--- config.mk ---
export PLATFORM = ihp-sg13g2
export DESIGN_NAME = rx_fcs_strip
export DESIGN_NICKNAME = d
export VERILOG_FILES = /design/src/rtl/rx_fcs_strip.sv
export SDC_FILE = /design/constraint.sdc
export NUM_CORES = 1
export LEC_CHECK = 0
export ABC_AREA = 0
export ABC_CLOCK_PERIOD_IN_PS = 1880
export BUFFER_PORTS_ARGS = -buffer_cell sg13g2_buf_2
export CAP_MARGIN = 0
export CORE_MARGIN = 20
export CORE_UTILIZATION = 50
export CTS_CLUSTER_SIZE = 7
export DETAILED_ROUTE_END_ITERATION = 10
export PLACE_DENSITY = 0.69
export SLEW_MARGIN = 20
export SYNTH_ARGS = -nofsm -noshare
export SYNTH_HDL_FRONTEND = slang
export SYNTH_SLANG_ARGS = --single-unit
export TNS_END_PERCENT = 20
--- constraint.sdc ---
create_clock -name clk -period 1.88 [get_ports clk]
set_input_delay 0.376 -clock clk [delete_from_list [all_inputs] [get_ports clk]]
set_output_delay 0.376 -clock clk [all_outputs]
set_load 0.05 [all_outputs]
--- src/rtl/rx_fcs_strip.sv ---
// ---------------------------------------------------------------------------
// rx_fcs_strip
//
// Receive-path stage fed by the RX FIFO read port. It checks the CRC-32 of
// every frame, removes the trailing 4-byte FCS, and marks the final payload
// byte of a bad frame (CRC mismatch or runt). Frames of four bytes or fewer
// produce no payload and only a status pulse.
//
// Ports:
//   clk, rst        system clock, synchronous active-high reset
//   s_valid/s_ready input byte handshake; s_data byte, s_last = last FCS byte
//   m_valid/m_ready output byte handshake; m_data payload byte,
//                   m_last = final payload byte, m_err = frame bad (on m_last)
//   stat_ok         one-cycle pulse: good frame completed
//   stat_crc_err    one-cycle pulse: CRC mismatch
//   stat_runt       one-cycle pulse: frame shorter than MIN_FRAME
// ---------------------------------------------------------------------------
module rx_fcs_strip #(
    parameter int unsigned MIN_FRAME = 64
) (
    input  logic       clk,
    input  logic       rst,
    input  logic       s_valid,
    output logic       s_ready,
    input  logic [7:0] s_data,
    input  logic       s_last,
    output logic       m_valid,
    input  logic       m_ready,
    output logic [7:0] m_data,
    output logic       m_last,
    output logic       m_err,
    output logic       stat_ok,
    output logic       stat_crc_err,
    output logic       stat_runt
);

    localparam logic [31:0] CRC_POLY    = 32'hEDB88320;
    localparam logic [31:0] CRC_INIT    = 32'hFFFFFFFF;
    // Register value left after a frame whose FCS matches its contents.
    localparam logic [31:0] CRC_RESIDUE = 32'hDEBB20E3;
    localparam logic [16:0] MIN_LEN     = 17'(MIN_FRAME);

    // One byte of reflected CRC-32, LSB first.
    function automatic logic [31:0] crc_byte(input logic [31:0] crc_in,
                                             input logic [7:0]  data);
        logic [31:0] c;
        c = crc_in ^ {24'h0, data};
        for (int i = 0; i < 8; i++) begin
            c = c[0] ? ((c >> 1) ^ CRC_POLY) : (c >> 1);
        end
        return c;
    endfunction

    // Four-byte delay line: entry 0 is the oldest byte. Whatever is still in
    // it when s_last arrives is the FCS and is simply abandoned.
    logic [7:0]  dly_q [4];
    logic [7:0]  dly_d [4];
    logic [2:0]  fill_q, fill_d;
    logic [31:0] crc_q, crc_d;
    logic [15:0] len_q, len_d;

    logic        m_valid_q, m_valid_d;
    logic [7:0]  m_data_q,  m_data_d;
    logic        m_last_q,  m_last_d;
    logic        m_err_q,   m_err_d;
    logic        stat_ok_q, stat_ok_d;
    logic        stat_crc_err_q, stat_crc_err_d;
    logic        stat_runt_q, stat_runt_d;

    logic        accept;
    logic        pop;
    logic [31:0] crc_next;
    logic [16:0] len_next;
    logic        crc_bad;
    logic        runt;

    always_comb begin
        // NOTE: every signal gets a default at the top of the block so no
        // path leaves it unassigned and no latch is inferred.
        dly_d          = dly_q;
        fill_d         = fill_q;
        crc_d          = crc_q;
        len_d          = len_q;
        m_valid_d      = m_valid_q;
        m_data_d       = m_data_q;
        m_last_d       = m_last_q;
        m_err_d        = m_err_q;

        // A full delay line can only take a byte if the output register is
        // free or being drained this cycle.
        s_ready  = (fill_q < 3'd4) || !m_valid_q || m_ready;
        accept   = s_valid && s_ready;
        pop      = accept && (fill_q == 3'd4);

        crc_next = crc_byte(crc_q, s_data);
        crc_bad  = (crc_next != CRC_RESIDUE);
        // 17 bits so a saturated counter still compares correctly.
        len_next = {1'b0, len_q} + 17'd1;
        runt     = (len_next < MIN_LEN);

        if (accept) begin
            if (pop) begin
                dly_d[0] = dly_q[1];
                dly_d[1] = dly_q[2];
                dly_d[2] = dly_q[3];
                dly_d[3] = s_data;
            end else begin
                dly_d[fill_q[1:0]] = s_data;
                fill_d             = fill_q + 3'd1;
            end
            crc_d = crc_next;
            len_d = (len_q == 16'hFFFF) ? len_q : len_q + 16'd1;
            if (s_last) begin
                fill_d = 3'd0;
                crc_d  = CRC_INIT;
                len_d  = 16'd0;
            end
        end

        if (pop) begin
            m_valid_d = 1'b1;
            m_data_d  = dly_q[0];
            m_last_d  = s_last;
            m_err_d   = s_last && (crc_bad || runt);
        end else if (m_ready) begin
            m_valid_d = 1'b0;
            m_last_d  = 1'b0;
            m_err_d   = 1'b0;
        end

        // Pulses fire once per s_last accept, so a stalled m_last beat
        // never repeats them.
        stat_ok_d      = accept && s_last && !crc_bad && !runt;
        stat_crc_err_d = accept && s_last && crc_bad;
        stat_runt_d    = accept && s_last && runt;
    end

    always_ff @(posedge clk) begin
        // NOTE: sequential state uses non-blocking assignments only, so every
        // flop samples the pre-edge values regardless of statement order.
        if (rst) begin
            fill_q         <= 3'd0;
            crc_q          <= CRC_INIT;
            len_q          <= 16'd0;
            m_valid_q      <= 1'b0;
            m_data_q       <= 8'h00;
            m_last_q       <= 1'b0;
            m_err_q        <= 1'b0;
            stat_ok_q      <= 1'b0;
            stat_crc_err_q <= 1'b0;
            stat_runt_q    <= 1'b0;
        end else begin
            fill_q         <= fill_d;
            crc_q          <= crc_d;
            len_q          <= len_d;
            m_valid_q      <= m_valid_d;
            m_data_q       <= m_data_d;
            m_last_q       <= m_last_d;
            m_err_q        <= m_err_d;
            stat_ok_q      <= stat_ok_d;
            stat_crc_err_q <= stat_crc_err_d;
            stat_runt_q    <= stat_runt_d;
        end
    end

    // NOTE: the delay-line storage has no reset; fill_q says which entries
    // are meaningful, so clearing the bytes would only add reset fan-out.
    always_ff @(posedge clk) begin
        dly_q <= dly_d;
    end

    assign m_valid      = m_valid_q;
    assign m_data       = m_data_q;
    assign m_last       = m_last_q;
    assign m_err        = m_err_q;
    assign stat_ok      = stat_ok_q;
    assign stat_crc_err = stat_crc_err_q;
    assign stat_runt    = stat_runt_q;

endmodule

# Word-level counts from Yosys, hierarchy flattened

Cells that the tools add are included.

Add/subtract/negate cells: 3
Multiplexer cells: 21
Bitwise gates (word level): 10
Eq/ne operators: 5
Reductions and logical operators: 18
Magnitude comparators: 4

Operators with widths:

| operator                                             | count |
|---|---|
| 2-to-1 mux 32 bit                                    | 10 |
| NOT 13 -> 14 bit                                     | 8 |
| bitwise mux 32 bit                                   | 1 |
| 2-to-1 mux 16 bit                                    | 2 |
| inequality test 32 bit (second input constant)       | 1 |
| XOR 32 x 8 -> 32 bit                                 | 1 |
| adder 16 x 1 -> 17 bit (second input constant)       | 1 |
| < comparator 17 x 7 -> 1 bit (second input constant) | 1 |
| adder 16 x 1 -> 16 bit (second input constant)       | 1 |
| demux 8 bit (select 2 bit)                           | 1 |
| == test 16 bit (second input constant)               | 1 |
| logical AND 1 bit                                    | 9 |
| 2-to-1 mux 8 bit                                     | 1 |
| 2-to-1 mux 3 bit                                     | 2 |
| 2-to-1 mux 1 bit                                     | 4 |
| inequality test 2 bit (second input constant)        | 2 |
| AND reduction 2 bit                                  | 2 |
| adder 3 x 1 -> 3 bit (second input constant)         | 1 |
| == test 3 bit (second input constant)                | 1 |
| >= comparator 3 bit (second input constant)          | 1 |
| zero test 1 bit                                      | 3 |
| logical OR 1 bit                                     | 3 |
| < comparator 3 x 1 -> 1 bit (second input constant)  | 1 |
| < comparator 3 bit (second input constant)           | 1 |
| other kinds (2)                                      | 2 |

Flip-flop bits (word level): 97

# Longest topological paths before layout

Gate-level depths: netlist of the first run.

Word-level depth: 21
Mapped depth: 11

# Worst setup path after synthesis of the first run

No wires, ideal clock.

Path type: input to register
From: in s_data[3]
To: reg m_err_q, in the netlist m_err
Data arrival time: 1.681 ns
Setup time: 0.123 ns
Setup slack: 0.076 ns
Cell stages on the path: 9
Buffers on the path: 1
Data required time: 1.757 ns
Cell sequence: xnor2_1 > xnor2_1 > buf_2 > xnor2_1 > mux2_1 > a22oi_1 > nand3b_1 > nor3_2 > a21oi_2

Word-level cells in the longest chain between the ends: 16

RTL lines:

| item                                                                   | RTL line | source |
|---|---|---|
| from (decl)                                                            | 25       | `input logic [7:0] s_data,` |
| XOR 32 x 8 -> 32 bit (*)                                               | 47       | `c = crc_in ^ {24'h0, data};` |
| 2-to-1 mux 32 bit (*) (5 in series)                                    | 49       | `c = c[0] ? ((c >> 1) ^ CRC_POLY) : (c >> 1);` |
| NOT 13 -> 14 bit (no source line) or 2-to-1 mux 32 bit (tied branches) | --       |  |
| 2-to-1 mux 32 bit (*)                                                  | 49       |  |
| NOT 13 -> 14 bit (no source line) or 2-to-1 mux 32 bit (tied branches) | --       |  |
| 2-to-1 mux 32 bit (*)                                                  | 49       |  |
| NOT 13 -> 14 bit (no source line)                                      | --       |  |
| 2-to-1 mux 32 bit (*)                                                  | 49       |  |
| inequality test 32 bit (*)                                             | 96       | `crc_bad = (crc_next != CRC_RESIDUE);` |
| logical OR 1 bit (*)                                                   | 124      | `m_err_d = s_last && (crc_bad \|\| runt);` |
| logical AND 1 bit (*)                                                  | 124      |  |
| 2-to-1 mux 1 bit (*)                                                   | 120      | `if (pop) begin` |
| to (signal assigned)                                                   | 159      | `m_err_q <= m_err_d;` |
| to (decl)                                                              | 65       | `logic m_err_q, m_err_d;` |

Every way passes the cells marked *; elsewhere a longest branch is shown, timed or not.
A chain may end at the register's enable or synchronous reset.

# Worst setup path in the final report of the first run

From: reg crc_q[0]
To: reg m_err_q, in the netlist m_err

Word-level cells in the longest chain between the ends: 18

RTL lines:

| item                                                                   | RTL line | source |
|---|---|---|
| from (decl)                                                            | 59       | `logic [31:0] crc_q, crc_d;` |
| from (signal assigned)                                                 | 154      | `crc_q <= crc_d;` |
| XOR 32 x 8 -> 32 bit (*)                                               | 47       |  |
| 2-to-1 mux 32 bit (*) (2 in series)                                    | 49       |  |
| NOT 13 -> 14 bit (no source line) or 2-to-1 mux 32 bit (tied branches) | --       |  |
| 2-to-1 mux 32 bit (*)                                                  | 49       |  |
| NOT 13 -> 14 bit (no source line) or 2-to-1 mux 32 bit (tied branches) | --       |  |
| 2-to-1 mux 32 bit (*) (2 in series)                                    | 49       |  |
| NOT 13 -> 14 bit (no source line) or 2-to-1 mux 32 bit (tied branches) | --       |  |
| 2-to-1 mux 32 bit (*)                                                  | 49       |  |
| NOT 13 -> 14 bit (no source line) or 2-to-1 mux 32 bit (tied branches) | --       |  |
| 2-to-1 mux 32 bit (*)                                                  | 49       |  |
| NOT 13 -> 14 bit (no source line)                                      | --       |  |
| 2-to-1 mux 32 bit (*)                                                  | 49       |  |
| inequality test 32 bit (*)                                             | 96       |  |
| logical OR 1 bit (*)                                                   | 124      |  |
| logical AND 1 bit (*)                                                  | 124      |  |
| 2-to-1 mux 1 bit (*)                                                   | 120      |  |

Marked as above.

==> flow_metrics.py, run 1 <==
metrics = {
    "critical_path": {
        "cp.required_ns": 2.05,
        "crit_path_start_kind": "register",
        "critPathMaxFanout": 5,
        "slowest_stage": "xor2_1",
        "crit_chain": "xnor2_1 > xor2_1 > xnor2_1 > or3_2 > a22oi_1 > nand3b_1 > nor3_2 > a21oi_2",
        "cp-end-kind": "register",
        "critical_path_class": "reg2reg",
        "cp_slowest_stage_delay_ns": 0.32,
        "crit_top_cell": "xnor2_1",
        "cp.arrival_ns": 1.93,
    },
    "floorplanning": {
        "die_y_um": 179.5,
        "initial_core_util_pct": 51.34,
        "fp-row-count": 36,
        "fp.dieArea_mm2": 0.03221,
        "taps": 0,
        "io_pins": 28,
        "die_w_um": 179.5,
        "core_area_mm2": 0.01894,
    },
    "cts": {
        "clock_sinks": 97,
        "tritoncts": "built",
        "clock-root-buffer": "buf_8",
        "cts_buffers": 17,
        "postCtsSetupBuffers": 0,
        "htree_num_levels": 4,
        "holdBufCountCts": 0,
        "ctsResizeCount": 0,
        "cts_buffer_depth": 2,
        "clk_pin_slew_ns": 0.03,
        "clk_latency_ns": 0.29,
    },
    "layout": {
        "syn2layout_area_growth_pct": 21.60,
        "final_layout_size_suffix_gt1_share_pct": 7.393,
        "diodes": 0,
        "fillCellCount": 989,
        "nets": 798,
        "final_util_pct": 62.43,
    },
    "timing": {
        "drv_fanout": 1,
        "period_share_pct": 93.73,
        "clock_skew_ns": 0.004301,
        "relSlewSlack_pct": 86.26,
        "final_max_slew_viol_count": 0,
        "setup_tns_ns": 0,
        "period_needed_ns": 1.762,
        "rsz0062_at_grt": "false",
        "max_clock_freq_ghz": 0.5675,
        "setup_viol": 0,
        "hold_viol_final": 0,
        "worstMarginPinSlew_ns": 0.3445,
    },
    "min_path": {
        "hp-class": "reg2reg",
    },
    "run_status": {
        "violations": "fanout limit",
        "status": "finished, violations left",
    },
    "synthesis": {
        "synth_common_cells": "nand2_1 (122), dfrbpq_1 (97), xnor2_1 (66)",
        "syn_avg_cell_area_um2": 16.10,
        "netlist_instances": 604,
        "synth_top_area_share_pct": 48.87,
        "yosysSeqAreaShare_pct": 48.87,
        "synth_most_common_cell": "nand2_1",
        "yosys.area.top_type": "dfrbpq_1",
        "syn_area_mm2": 0.009725,
        "ys_warn_count": 1,
        "ys.flop_type": "dfrbpq_1",
        "ys_types": 34,
        "yosys-top-cells-area": "dfrbpq_1 (49%), xnor2_1 (9.9%), nand2_1 (9.1%), a22oi_1 (3.6%), nand3_1 (3.3%)",
        "ys_seq_elements": 97,
    },
    "detailed_routing": {
        "drtPass1Iterations": 4,
        "num_vias": 4446,
        "post_drt_wl_per_cell_um": 21.14,
        "drt_iter0_drc": 202,
        "ant_nets": 0,
        "drc": 0,
        "vias_per_cell": 5.571,
        "drt-total-wl_mm": 16.87,
    },
    "grt": {
        "grtUsageTotal_pct": 7.274,
        "grt_max_degree": 17,
        "antenna_found_initial": 0,
        "grt_pass1_wl_mm": 26.99,
        "grt_pass1_vias": 4446,
        "gr-total-overflow": 0,
    },
    "run": {
        "drv_cap": 0,
    },
    "power_and_ir_drop": {
        "total_power_mw": 6.407,
        "p_leak_nw": 509.1,
        "vdd_drop_max_uv": 5129,
        "p_per_area_mw_per_mm2": 541.7,
    },
    "placed_design": {
        "dp_hpwl_mm": 13.39,
        "gp_congestion": 0.4531,
        "io_buffer_count": 27,
    },
}
-- kinds of logic after synthesis --
group | synth area share (%)
muxes | 3.004
xor gates and xnor gates | 11.34
buffers and inverters | 3.657
AOI/OAI and AO/OA | 9.336
DFF | 48.87
and+or+nand+nor | 23.72
other | 0.07464
-- worst max-delay path: cells and delay by family (launching register included) --
kind / cells / cell delay (ns)
AO/OA/AOI/OAI: 2 / 0.16
XOR/XNOR: 3 / 0.77
flip-flops: 1 / 0.20
AND/OR/NAND/NOR: 3 / 0.52
-- final timing paths --
check	startpoint	to	slack (ns)	cells after the start
worst max-delay path	crc_q[0]	m_err	0.12	8
worst min register to register	dly_q[26]	dly_q[26]	0.28	2
worst max register to register	crc_q[0]	m_err	0.12	8
worst min-delay path	dly_q[26]	dly_q[26]	0.28	2
-- routing by layer --
metal   wire (µm)  vias to the layer above  track usage (%)
Metal5          2                        -                0
Metal4        462                        2           0.3268
Metal3       7041                       88            11.04
Metal2       9366                     1965            18.63
Metal1          -                     2391                -
-- stage by stage --
step	hold WS (ns)	instance area, µm²	setup WS [ns]	cells
3_5_place_dp	0.2770	11000	-0.1254	766
2_1_floorplan	0.2626	10420	0.07580	700
5_1_grt	0.2896	11830	0.008846	798
6_report	0.2843	11830	0.1180	798
4_1_cts	0.2877	11830	0.09375	798
3_3_place_gp	0.2720	11000	-0.01229	766
-- state kept, by name, summed over array words and instances (netlist names) --
signal / cells
fill_q: 3
m_last: 1
stat_crc_err: 1
crc_q: 32
m_err: 1
m_valid: 1
stat_runt: 1
m_data: 8
stat_ok: 1
len_q: 16
dly_q: 32
-- area by class of cell --
cell class | count | area, µm² | area share, %
Multi-Input combinational cell | 456 | 4610 | 38.98
Sequential cell | 97 | 4752 | 40.18
Timing Repair Buffer | 105 | 869.1 | 7.349
Clock inverter | 15 | 81.65 | 0.6904
Tie cell | 97 | 704.0 | 5.953
Clock buffer | 17 | 749.3 | 6.336
Inverter | 11 | 59.88 | 0.5063
-- cells in the final DEF (no fill, tap or decap), types with 10 or more instances in the layout --
cell and instances:
a21oi_1 34, a22oi_1 32, buf_1 70, buf_16 16, buf_2 32, dfrbpq_1 97, inv_1 26, mux2_1 15
nand2_1 122, nand3_1 35, nor2_1 35, nor2b_1 20, o21ai_1 19, tiehi 97, xnor2_1 66, xor2_1 10
-- power by group --
| group | switching (mW) | internal (mW) | total [mW] |
|---|---|---|---|
| Clock | 0.637 | 1.30 | 1.93 |
| Combinational | 0.715 | 0.636 | 1.35 |
| Sequential | 0.0930 | 3.03 | 3.12 |
No activity file was read; power rests on OpenSTA's default activity.
==> run 2, diff against run 1 <==
- ABC_CLOCK_PERIOD_IN_PS: 1880 -> 1600
- CELL_PAD_IN_SITES_DETAIL_PLACEMENT: unset -> 0
- CELL_PAD_IN_SITES_GLOBAL_PLACEMENT: unset -> 1
- CORE_UTILIZATION: 50 -> 45
- PLACE_DENSITY: 0.69 -> 0.76
- clock period: 1.88 -> 1.6 ns (I/O delays scaled with it)
==> flow_metrics.py, run 2 (synthesized netlist as in run 1, its figures left out) <==
metrics = {
    "cts": {
        "tritoncts": "built",
        "cts_buffers": 17,
        "holdBufCountCts": 0,
        "htree_num_levels": 4,
        "cts_buffer_depth": 2,
        "clk_pin_slew_ns": 0.03,
        "clk_latency_ns": 0.30,
        "clock_sinks": 97,
        "clock-root-buffer": "buf_8",
    },
    "timing": {
        "hold_viol_final": 0,
        "worstMarginPinSlew_ns": 0.2566,
        "relSlewSlack_pct": 89.77,
        "whs_ns": 0.1991,
        "drv_fanout": 1,
        "max_clock_freq_ghz": 0.6172,
        "clock_skew_ns": 0.002235,
        "period_share_pct": 101.3,
        "setup_viol": 1,
        "period_needed_ns": 1.620,
        "rsz0062_at_grt": "true",
        "final_max_slew_viol_count": 0,
        "setup_ws_ns": -0.02025,
    },
    "layout": {
        "final_layout_size_suffix_gt1_share_pct": 9.436,
        "diodes": 0,
        "syn2layout_area_growth_pct": 27.59,
        "mostFrequentLayoutCell": "buf_1",
        "fillCellCount": 1103,
        "final_cell_mix": "buf_1 (124), nand2_1 (122), tiehi (97)",
        "nets": 869,
        "final_util_pct": 59.01,
        "largestRegisters": "crc_q (32), dly_q (32), len_q (16)",
    },
    "critical_path": {
        "slowest_stage": "xor2_1",
        "cp_slowest_stage_delay_ns": 0.22,
        "cp.arrival_ns": 1.80,
        "crit_chain": "xnor2_1 > xor2_1 > buf_1 > buf_1 > nand3b_1 > mux2_1 > a22oi_1 > nand3b_1 > nor3_2 > a21oi_2",
        "critical_path_class": "reg2reg",
        "cp.required_ns": 1.78,
        "crit_buf_inv": 2,
        "path_delay_family": "XOR/XNOR gates",
        "crit_path_start_kind": "register",
        "critPathMaxFanout": 4,
        "cp-end-kind": "register",
    },
    "power_and_ir_drop": {
        "p_per_area_mw_per_mm2": 622.9,
        "vdd_drop_max_uv": 11050,
        "p_leak_nw": 611.4,
    },
    "floorplanning": {
        "fp-row-count": 38,
        "die_w_um": 187.0,
        "core_area_mm2": 0.02103,
        "fp.dieArea_mm2": 0.03497,
        "taps": 0,
        "io_pins": 28,
        "initial_core_util_pct": 46.25,
        "die_y_um": 187.0,
    },
    "detailed_routing": {
        "ant_nets": 0,
        "drt_iter0_drc": 238,
        "post_drt_wl_per_cell_um": 20.28,
        "vias_per_cell": 5.280,
        "drc": 0,
        "drtPass1Iterations": 4,
        "num_vias": 4588,
        "drt-total-wl_mm": 17.63,
    },
    "grt": {
        "use_metal3_pct": 10.65,
        "antenna_found_initial": 0,
        "grt_most_used_layer": "Metal2",
        "grtUsageTotal_pct": 7.098,
        "grt_max_degree": 17,
        "gr-total-overflow": 0,
        "gr-usage-metal4_pct": 0.06499,
        "grtUsagemetal2_pct": 18.58,
        "grt_pass1_vias": 4802,
        "grt_pass1_wl_mm": 28.60,
    },
    "min_path": {
        "hp-class": "in2reg",
    },
    "placed_design": {
        "dp_hpwl_mm": 14.00,
        "pre_cts_ws_ns": -0.2758,
        "gp_congestion": 0.4690,
        "io_buffer_count": 27,
    },
    "run_status": {
        "violations": "fanout limit, setup timing",
        "status": "finished, violations left",
    },
    "run": {
        "drv_cap": 0,
    },
}
[run 2: changes by cell type in the layout (fill, tap and decap cells not counted)]
| cell | previous run | this run |
|---|---|---|
| nor2_1 | 35 | 33 |
| buf_1 | 70 | 124 |
| nor2_2 | 0 | 2 |
| buf_4 | 0 | 4 |
| dfrbpq_2 | 0 | 4 |
| dfrbpq_1 | 97 | 93 |
| buf_2 | 32 | 45 |
[run 2: worst paths after layout]
path | from | to | slack [ns] | depth (start not counted)
max | crc_q[0] | m_err | -0.02 | 10
min reg2reg | dly_q[26] | dly_q[26] | 0.28 | 2
min | rst | fill_q[0] | 0.20 | 2
max reg2reg | crc_q[0] | m_err | -0.02 | 10
[run 2: routing by layer]
| metal | up-vias | wire length, µm |
|---|---|---|
| Metal1 | 2528 | - |
| Metal2 | 2003 | 10140 |
| Metal3 | 55 | 7203 |
| Metal4 | 2 | 269 |
| Metal5 | - | 14 |
[run 2: final cells by class]
cell class | count | area (µm²) | share of cell area (%)
sequential | 97 | 4759 | 38.35
clock inverter | 15 | 81.65 | 0.6580
timing repair buffer | 176 | 1437 | 11.58
inverter | 11 | 59.88 | 0.4825
clock buffer | 17 | 749.3 | 6.039
tie | 97 | 704.0 | 5.673
multi-input combinational | 456 | 4618 | 37.21
[run 2: per-stage QoR]
stage	instances	TNS (ns)	total power [mW]	area, µm²
after floorplan	700	-1.917	4.811	10450
after global placement	824	-0.7854	5.393	11470
after detailed placement	824	-0.9914	5.414	11470
after CTS	865	-0.02153	7.753	12370
after global routing	869	-0.4473	8.080	12410
final	869	-0.02025	7.730	12410
[run 2: report_power, final]
part | internal [mW] | switching, mW | total, mW
sequential | 3.56 | 0.109 | 3.67
clock | 1.52 | 0.754 | 2.28
combinational | 0.887 | 0.892 | 1.78
total | 5.97 | 1.76 | 7.73
[run 2: what timing repair did]
action	4_1_cts	5_1_grt
setup buffers	9	5
endpoints found under the setup margin	3	10
gates resized for setup	4	4
pin swaps	14	14
==> run 3, diff against run 2 <==
- CORE_MARGIN: 20 -> unset
==> flow_metrics.py, run 3 (synthesized netlist as in run 1, its figures left out) <==
metrics = {
    "run_status": {
        "violations": "fanout limit, setup timing",
        "status": "finished, violations left",
    },
    "layout": {
        "syn2layout_area_growth_pct": 29.18,
        "largestRegisters": "crc_q (32), dly_q (32), len_q (16)",
        "seqCellArea_mm2": 0.004759,
        "nets": 878,
        "multiInputGateArea_mm2": 0.004650,
        "diodes": 0,
        "final_cell_mix": "buf_1 (125), nand2_1 (122), tiehi (97)",
        "final_layout_size_suffix_gt1_share_pct": 10.71,
        "mostFrequentLayoutCell": "buf_1",
        "fillCellCount": 1166,
    },
    "timing": {
        "period_share_pct": 103.0,
        "max_clock_freq_ghz": 0.6067,
        "worstMarginPinSlew_ns": 0.2496,
        "final_max_slew_viol_count": 0,
        "setup_ws_ns": -0.04833,
        "drv_fanout": 1,
        "clock_skew_ns": 0.008300,
        "hold_viol_final": 0,
        "setup_viol": 3,
        "relSlewSlack_pct": 90.04,
        "period_needed_ns": 1.648,
        "rsz0062_at_grt": "true",
        "setup_tns_ns": -0.07415,
    },
    "cts": {
        "clock_sinks": 97,
        "tritoncts": "built",
        "cts_buffers": 17,
        "clk_latency_ns": 0.30,
        "cts_buffer_depth": 2,
        "clk_pin_slew_ns": 0.03,
        "htree_num_levels": 4,
        "clock-root-buffer": "buf_8",
        "holdBufCountCts": 0,
    },
    "floorplanning": {
        "taps": 0,
        "core_area_mm2": 0.02103,
        "fp.dieArea_mm2": 0.03313,
        "fp-row-count": 38,
        "initial_core_util_pct": 46.25,
        "die_y_um": 182.0,
        "io_pins": 28,
        "die_w_um": 182.0,
    },
    "detailed_routing": {
        "vias_per_cell": 5.312,
        "route.metal4.wl_um": 990,
        "post_drt_wl_per_cell_um": 20.97,
        "drt_iter0_drc": 264,
        "ant_nets": 0,
        "metal2Wirelength_mm": 10.21,
        "drc": 0,
        "drt-total-wl_mm": 18.41,
        "num_vias": 4664,
        "dr_wl_metal3_mm": 7.214,
        "drtPass1Iterations": 4,
    },
    "placed_design": {
        "gp_congestion": 0.4650,
        "io_buffer_count": 27,
        "dp_hpwl_mm": 14.38,
    },
    "power_and_ir_drop": {
        "p_per_area_mw_per_mm2": 625.1,
        "p_leak_nw": 593.1,
        "vdd_drop_max_uv": 23140,
        "total_power_mw": 7.853,
    },
    "min_path": {
        "hp-class": "in2reg",
        "worstHoldPathCells": 2,
    },
    "run": {
        "drv_cap": 0,
    },
    "grt": {
        "grt_pass1_vias": 4759,
        "grt_pass1_wl_mm": 29.43,
        "grtUsageTotal_pct": 7.683,
        "grt_max_degree": 17,
        "antenna_found_initial": 0,
        "gr-total-overflow": 0,
    },
    "critical_path": {
        "cp.arrival_ns": 1.81,
        "reg2reg_depth": 10,
        "cp-end-kind": "register",
        "critical_path_class": "reg2reg",
        "cp.required_ns": 1.76,
        "crit_path_start_kind": "register",
        "critPathMaxFanout": 5,
    },
}
run 3: cell count changes in the layout (fill, tap and decap cells not counted), sizes merged:
cell and delta:
buf +9
run 3: area by class of cell:
type                    instances  share of cell area, %
flip-flops and latches         97                  37.88
clock buffers                  17                  5.965
repair buffers                185                  12.41
multi-input cells             456                  37.02
inverters                      11                 0.4766
tie cells                      97                  5.604
clock inverters                15                 0.6499
run 3: timing repair:
item	CTS	global route
gates cloned	0	0
resized for setup	1	11
pin swaps	6	29
setup endpoints to repair	3	4
setup buffers	5	20
run 3: final timing paths:
kind / start / endpoint / slack [ns]
max reg2reg: crc_q[0] / stat_ok / -0.05
min reg2reg: dly_q[25] / dly_q[25] / 0.28
max: crc_q[0] / stat_ok / -0.05
min: rst / fill_q[0] / 0.17
run 3: critical path: stages, from the launching register on:
cell and delay [ns]:
dfrbpq_2 0.19, xnor2_1 0.13, buf_8 0.12, buf_8 0.07, xor2_1 0.15, xor2_1 0.23
nand3_1 0.14, a22oi_1 0.11, nand3b_1 0.14, buf_1 0.11, nor4_2 0.12
run 3: per-layer routing:
metal	share of wire [%]	vias up	GRT usage (%)
Metal2	55	2000	20.57
Metal1	-	2548	-
Metal3	39	116	10.95
Metal5	0	-	0
Metal4	5.4	0	0.3940
run 3: power by group:
part / total (mW) / internal (mW) / switching [mW]
clock network: 2.28 / 1.53 / 0.750
logic: 1.91 / 0.955 / 0.950
registers: 3.67 / 3.56 / 0.111
total: 7.85 / 6.04 / 1.81
run 3: through the flow:
step	utilization (%)	setup WS, ns	cells	hold WS, ns	cell area [µm²]
6_report	59.74	-0.04833	878	0.1676	12560
4_1_cts	58.68	0.0004983	858	0.1443	12340
2_1_floorplan	-	-0.1006	700	0.2626	10450
3_5_place_dp	54.45	-0.3042	821	0.2758	11450
3_3_place_gp	54.45	-0.2592	821	0.2728	11450
5_1_grt	59.74	-0.1469	878	0.1473	12560
